$ cat src/rtl/qed_trace_capture.sv
// Multi-channel QED trace recorder: per-channel circular buffers frozen by a fault trigger.
// Optional macro QED_TRACE_TSTAMP_EN adds a per-entry timestamp from the cycle counter.
module qed_trace_capture #(
  parameter int unsigned NUM_CH    = 2,
  parameter int unsigned DEPTH     = 16,
  parameter int unsigned DATA_W    = 64,
  parameter int unsigned POST_TRIG = 0,
  parameter int unsigned TS_W      = 16,
  localparam int unsigned AW       = $clog2(DEPTH),
  localparam int unsigned CW       = AW + 1,
  localparam int unsigned ChW      = (NUM_CH > 1) ? $clog2(NUM_CH) : 1
) (
  input  logic                 clk,
  input  logic                 reset,
  input  logic [NUM_CH-1:0]    in_valid,
  input  logic [NUM_CH*DATA_W-1:0] in_data,
  input  logic                 fault,
  input  logic                 arm,
  input  logic                 rd_en,
  input  logic [ChW-1:0]       rd_ch,
  input  logic [AW-1:0]        rd_idx,
  output logic                 rd_valid,
  output logic [DATA_W-1:0]    rd_data,
  output logic [TS_W-1:0]      rd_tstamp,
  output logic                 rd_err,
  output logic [1:0]           state,
  output logic [NUM_CH*CW-1:0] fill_count,
  output logic [31:0]          fault_cycle
);

  localparam logic [1:0] StCapture = 2'd0;
  localparam logic [1:0] StPost    = 2'd1;
  localparam logic [1:0] StFrozen  = 2'd2;

  logic [1:0]        state_q, state_d;
  logic [CW-1:0]     post_cnt_q, post_cnt_d;
  logic [31:0]       cyc_cnt_q, cyc_cnt_d;
  logic [31:0]       fault_cycle_q, fault_cycle_d;
  logic [AW-1:0]     wr_ptr_q [NUM_CH];
  logic [AW-1:0]     wr_ptr_d [NUM_CH];
  logic [CW-1:0]     fill_q [NUM_CH];
  logic [CW-1:0]     fill_d [NUM_CH];
  logic [NUM_CH-1:0] wr_en;

  logic              rd_valid_q, rd_valid_d;
  logic [DATA_W-1:0] rd_data_q, rd_data_d;
  logic              rd_err_q, rd_err_d;

  logic [DATA_W-1:0] mem_q [NUM_CH][DEPTH];

  logic              capturing;
  logic              rd_ch_ok;
  logic              rd_hit;
  logic [ChW-1:0]    rd_sel;
  logic [CW-1:0]     rd_fill;
  logic [AW-1:0]     rd_addr;

  assign capturing = (state_q != StFrozen);

  always_comb begin
    state_d       = state_q;
    post_cnt_d    = post_cnt_q;
    cyc_cnt_d     = cyc_cnt_q;
    fault_cycle_d = fault_cycle_q;
    wr_ptr_d      = wr_ptr_q;
    fill_d        = fill_q;
    wr_en         = '0;

    // Counter keeps running through the post window so timestamps stay distinct.
    if (capturing && (cyc_cnt_q != '1)) begin
      cyc_cnt_d = cyc_cnt_q + 32'd1;
    end

    for (int c = 0; c < NUM_CH; c++) begin
      wr_en[c] = capturing && in_valid[c];
      if (wr_en[c]) begin
        wr_ptr_d[c] = wr_ptr_q[c] + AW'(1);
        if (fill_q[c] != CW'(DEPTH)) begin
          fill_d[c] = fill_q[c] + CW'(1);
        end
      end
    end

    case (state_q)
      StCapture: begin
        if (fault) begin
          fault_cycle_d = cyc_cnt_q;
          if (POST_TRIG == 0) begin
            state_d = StFrozen;
          end else begin
            state_d    = StPost;
            post_cnt_d = CW'(POST_TRIG);
          end
        end
      end
      StPost: begin
        post_cnt_d = post_cnt_q - CW'(1);
        if (post_cnt_q == CW'(1)) begin
          state_d = StFrozen;
        end
      end
      StFrozen: begin
        if (arm) begin
          state_d       = StCapture;
          cyc_cnt_d     = '0;
          fault_cycle_d = '0;
          for (int c = 0; c < NUM_CH; c++) begin
            wr_ptr_d[c] = '0;
            fill_d[c]   = '0;
          end
        end
      end
      default: state_d = StCapture;
    endcase
  end

  // Read path: oldest valid entry sits fill entries behind the write pointer.
  always_comb begin
    rd_ch_ok   = (32'(rd_ch) < NUM_CH);
    rd_sel     = rd_ch_ok ? rd_ch : '0;
    rd_fill    = fill_q[rd_sel];
    rd_hit     = rd_en && (state_q == StFrozen) && rd_ch_ok && ({1'b0, rd_idx} < rd_fill);
    rd_addr    = wr_ptr_q[rd_sel] - rd_fill[AW-1:0] + rd_idx;
    rd_valid_d = rd_en;
    rd_data_d  = rd_data_q;
    rd_err_d   = rd_err_q;
    if (rd_en) begin
      rd_err_d  = !rd_hit;
      rd_data_d = rd_hit ? mem_q[rd_sel][rd_addr] : '0;
    end
  end

  always_ff @(posedge clk or negedge reset) begin
    if (!reset) begin
      state_q       <= StCapture;
      post_cnt_q    <= '0;
      cyc_cnt_q     <= '0;
      fault_cycle_q <= '0;
      rd_valid_q    <= 1'b0;
      rd_data_q     <= '0;
      rd_err_q      <= 1'b0;
      for (int c = 0; c < NUM_CH; c++) begin
        wr_ptr_q[c] <= '0;
        fill_q[c]   <= '0;
      end
    end else begin
      state_q       <= state_d;
      post_cnt_q    <= post_cnt_d;
      cyc_cnt_q     <= cyc_cnt_d;
      fault_cycle_q <= fault_cycle_d;
      rd_valid_q    <= rd_valid_d;
      rd_data_q     <= rd_data_d;
      rd_err_q      <= rd_err_d;
      wr_ptr_q      <= wr_ptr_d;
      fill_q        <= fill_d;
    end
  end

  // Storage is deliberately not reset.
  always_ff @(posedge clk) begin
    for (int c = 0; c < NUM_CH; c++) begin
      if (wr_en[c]) begin
        mem_q[c][wr_ptr_q[c]] <= in_data[c*DATA_W +: DATA_W];
      end
    end
  end

`ifdef QED_TRACE_TSTAMP_EN
  logic [TS_W-1:0] ts_mem_q [NUM_CH][DEPTH];
  logic [TS_W-1:0] rd_ts_q, rd_ts_d;

  always_comb begin
    rd_ts_d = rd_ts_q;
    if (rd_en) begin
      rd_ts_d = rd_hit ? ts_mem_q[rd_sel][rd_addr] : '0;
    end
  end

  always_ff @(posedge clk or negedge reset) begin
    if (!reset) begin
      rd_ts_q <= '0;
    end else begin
      rd_ts_q <= rd_ts_d;
    end
  end

  always_ff @(posedge clk) begin
    for (int c = 0; c < NUM_CH; c++) begin
      if (wr_en[c]) begin
        ts_mem_q[c][wr_ptr_q[c]] <= TS_W'(cyc_cnt_q);
      end
    end
  end

  assign rd_tstamp = rd_ts_q;
`else
  assign rd_tstamp = '0;
`endif

  always_comb begin
    fill_count = '0;
    for (int c = 0; c < NUM_CH; c++) begin
      fill_count[c*CW +: CW] = fill_q[c];
    end
  end

  assign state       = state_q;
  assign fault_cycle = fault_cycle_q;
  assign rd_valid    = rd_valid_q;
  assign rd_data     = rd_data_q;
  assign rd_err      = rd_err_q;

endmodule

$ cat config.mk
export PLATFORM = asap7
export DESIGN_NAME = qed_trace_capture
export DESIGN_NICKNAME = d
export VERILOG_FILES = /design/src/rtl/qed_trace_capture.sv
export SDC_FILE = /design/constraint.sdc
export NUM_CORES = 2
export LEC_CHECK = 0
export BUFFER_PORTS_ARGS = -buffer_cell BUFx4_ASAP7_75t_R
export CAP_MARGIN = 20
export CORE_ASPECT_RATIO = 0.8
export CORE_MARGIN = 1
export CORE_UTILIZATION = 50
export CORNER = TC
export DETAILED_ROUTE_END_ITERATION = 16
export PLACE_DENSITY = 0.71
export SYNTH_ARGS = -nofsm -noshare
export SYNTH_HDL_FRONTEND = slang
export SYNTH_SLANG_ARGS = --single-unit
export TNS_END_PERCENT = 1
$ cat constraint.sdc
# times in ps, capacitances in fF
create_clock -name clk -period 730 [get_ports clk]
set_clock_uncertainty 10 [all_clocks]
set_input_delay 146 -clock clk [delete_from_list [all_inputs] [get_ports clk]]
set_output_delay 146 -clock clk [all_outputs]
set_load 3 [all_outputs]
==> flow_summary_export.csv <==
group,metric,value,unit
worst_setup_path,r2r_end,"rd_data[13]$_DFFE_PN0P_",
worst_setup_path,ff2ff_path_depth,12,
detailed_routing,wl,41650,um
finish,nNetsFinal,11760,
clock_tree,cts_root_buffer,"BUFx16f",
floorplanning,rows,181,
placement,dp_hpwl,23810,um
pwr,ir_drop,0.01279,V
global_route,grt_pass1_vias,94050,
timing,fmax,1.493,GHz
global_route,gr-total-overflow,0,
floorplanning,core_area,2987,sq um
finish,syn2layout_area_growth,4.259,%
clock_tree,cts_setup_buffers,0,
status,status,"finished, violations left",
placement,dpl_cell_area,1497,sq um
worst_setup_path,critPathMaxFanout,82,
synthesis,yosysUniqueCellTypes,36,
clock_tree,clk_pin_slew,17,ps
timing,finalSetupViolations,0,
synthesis,synth_top_cell_area_share,39.88,%
detailed_routing,post_drt_wl_per_cell,3.399,um
finish,stdcell_count,12250,
synthesis,syn_area,1498,sq um
worst_setup_path,reg2reg_from,"wr_ptr_q[0]$_DFF_PN0_",
finish,antennaDiodeCount,0,
timing,hold_violations,0,
worst_setup_path,cp-end-kind,"flop",
worst_setup_path,start_kind,"flop",
pwr,leakage,1351,nW
clock_tree,cts_tree,"done",
clock_tree,cts_resized,0,
finish,final_design_area_no_fill,1561,sq um
clock_tree,insertion_delay,115,ps
finish,fin_util,52.27,%
placement,dpl.cell_count,12040,
detailed_routing,drtAntennaViolNets,0,
floorplanning,die_y,50.95,um
synthesis,yosys-top-cells-area,"DFFHQNx1 (40%), AO21x1 (12%), NOR2x1 (12%)",
placement,io_buffers,248,
global_route,grt_first_pass_wirelength,59020,um
detailed_routing,num_vias,110200,
finish,layout-drive-gt1-share,14.22,%
timing,slew_headroom,-27.32,%
floorplanning,initial_core_util,50.13,%
clock_tree,cts-buffers-inserted,111,
timing,min_period,669.8,ps
synthesis,syn_area_per_cell,0.1252,sq um
worst_setup_path,critPathKind,"reg -> reg",
global_route,grt_max_degree,136,
timing,maxSlewViolCount,85,
floorplanning,dieArea,3219,sq um
synthesis,ys_seq_area_share,43.65,%
synthesis,ys_seq_elements,2197,
synthesis,synth_largest_area_cell,"DFFHQNx1",
clock_tree,clk_path_buf_depth,3,
placement,place_congestion,0.5754,
synthesis,syn_inst,11970,
detailed_routing,first_pass_iters,6,
timing,finalCritPeriodShare,91.76,%
floorplanning,ios,266,
floorplanning,dieWidth,63.19,um
timing,worst_slew_pin_slew,407.4,ps
detailed_routing,viasPerCell,8.993,
detailed_routing,drt-initial-drc-count,3198,
worst_setup_path,reg2reg_setup_slack,60,ps
pwr,powerDensity,10090,nW/um^2
global_route,grt.total_usage,14.88,%
detailed_routing,drc,0,
hold_path,min-delay-path-class,"in -> async",
timing,rsz0062_at_grt,"false",
clock_tree,cts_hold_buf,0,
worst_setup_path,required,806,ps
clock_tree,clkSinkCount,2197,
worst_setup_path,worstPathArrival,746,ps
synthesis,yosys_warnings,1,
run,max_cap_viol_count,0,
clock_tree,htree_levels,3,
status,violations,"max-slew violations",
[kinds of logic after synthesis]
group           Yosys count  synth area share [%]
xor+xnor                 28                0.2999
other cells               2              0.005842
flops                  2197                 43.65
fa+ha+maj                 6               0.07205
compound gates         3280                 22.35
simple gates           4016                 24.27
buf+inv                2436                 9.352
[cell type report]
class	count	area, sq um
Fill cell	14210	1426
Clock inverter	24	3.106
Multi-Input combinational cell	7330	703.8
Inverter	1289	56.51
Timing Repair Buffer	519	60.57
Tie cell	166	7.261
Sequential cell	2197	653.7
Tap cell	545	15.89
Clock buffer	183	60.52
[stage by stage]
stage	hold WS [ps]	setup WS (ps)	setup TNS (ps)	total power, mW
2_1_floorplan	43.97	-0.3413	-2.465	11.40
6_report	30.09	60.16	0	15.75
4_1_cts	6.552	99.75	0	15.61
3_5_place_dp	47.39	25.58	0	12.57
5_1_grt	16.87	61.02	0	16.09
3_3_place_gp	47.53	24.14	0	12.51
[sequential cells by signal, indices dropped and copies added (netlist names)]
name         count
mem_q         2048
rd_data         64
cyc_cnt_q       32
fault_cycle     32
fill_count      10
wr_ptr_q         8
rd_err           1
rd_valid         1
state            1
[worst max path at each step]
| stage | slack, ps | startpoint | end | cells past startpoint |
|---|---|---|---|---|
| floorplan | -0.3 | rd_ch | rd_data[35]$_DFFE_PN0P_ | 18 |
| global placement | 24 | rd_ch | rd_data[59]$_DFFE_PN0P_ | 15 |
| detailed placement | 26 | rd_ch | rd_data[62]$_DFFE_PN0P_ | 15 |
| CTS | 100 | wr_ptr_q[0]$_DFF_PN0_ | rd_data[62]$_DFFE_PN0P_ | 14 |
| global route | 61 | wr_ptr_q[0]$_DFF_PN0_ | rd_data[13]$_DFFE_PN0P_ | 12 |
| finish | 60 | wr_ptr_q[0]$_DFF_PN0_ | rd_data[13]$_DFFE_PN0P_ | 12 |
[worst max-delay path, cell delays in order, from the launching register on]
cell and delay [ps]:
DFFASRHQNx1 93, XNOR2x2 85, NAND2x1 16, OA211x2 43
FAx1 60, BUFx6f 35, BUFx10 37, NAND2x1 43
OA211x2 34, OR4x1 22, AND4x1 35, AOI22x1 15
OAI22x1 17
[cells in the final DEF, fill, tap and decap left out, types with 3 or more instances in the layout]
cell type,netlist,routed
AND2x2,102,102
AND3x1,188,188
AND4x1,388,388
AND5x1,6,6
AO21x1,2061,2061
AO221x1,129,128
AOI22x1,64,64
BUFx10,0,48
BUFx2,1143,19
BUFx24,0,122
BUFx3,4,120
BUFx4,0,246
BUFx4f,0,22
BUFx6f,0,123
DFFASRHQNx1,149,149
DFFHQNx1,2048,2048
FAx1,4,4
INVx1,1289,1286
INVx3,0,8
INVx4,0,4
INVx5,0,7
INVx8,0,3
NAND2x1,795,794
NOR2x1,1974,1974
NOR3x1,5,5
OA211x2,772,772
OA21x2,15,15
OAI21x1,10,10
OAI22x1,224,224
OR2x2,10,10
OR3x1,148,148
OR4x1,395,395
TIEHIx1,1,149
TIELOx1,1,17
XNOR2x2,19,19
XOR2x2,9,9
[routing by layer]
layer / share of wire (%) / vias to the layer above / global-route usage (%) / wire length, um
M1: - / 39210 / - / -
M6: 0.017 / 4 / 0 / 7
M4: 15 / 851 / 3.870 / 6395
M3: 47 / 9714 / 30.12 / 19660
M2: 34 / 60400 / 36.01 / 14360
M5: 2.9 / 10 / 2.674 / 1222
M7: 0.012 / - / 0 / 5
[cell usage after synthesis]
master and n:
AO21x1 2061, DFFHQNx1 2048, NOR2x1 1974, INVx1 1289
BUFx2 1143, NAND2x1 795, OA211x2 772, OR4x1 395
AND4x1 388, OAI22x1 224, AND3x1 188, DFFASRHQNx1 149
OR3x1 148, AO221x1 129, AND2x2 102, AOI22x1 64
XNOR2x2 19, OA21x2 15, OAI21x1 10, OR2x2 10
XOR2x2 9, AND5x1 6, NOR3x1 5, BUFx3 4
FAx1 4, AOI21x1 2, MAJx2 2, OR5x1 2
AND2x4 1, AND3x2 1, AO211x2 1, AOI221x1 1
OA31x2 1, OR4x2 1, TIEHIx1 1, TIELOx1 1
[power breakdown]
group          switching, mW  internal (mW)  total (mW)
sequential             0.746           5.10        5.85
clock                   1.28           1.85        3.14
combinational           3.84           2.92        6.76
No activity file was read; power rests on OpenSTA's default activity.
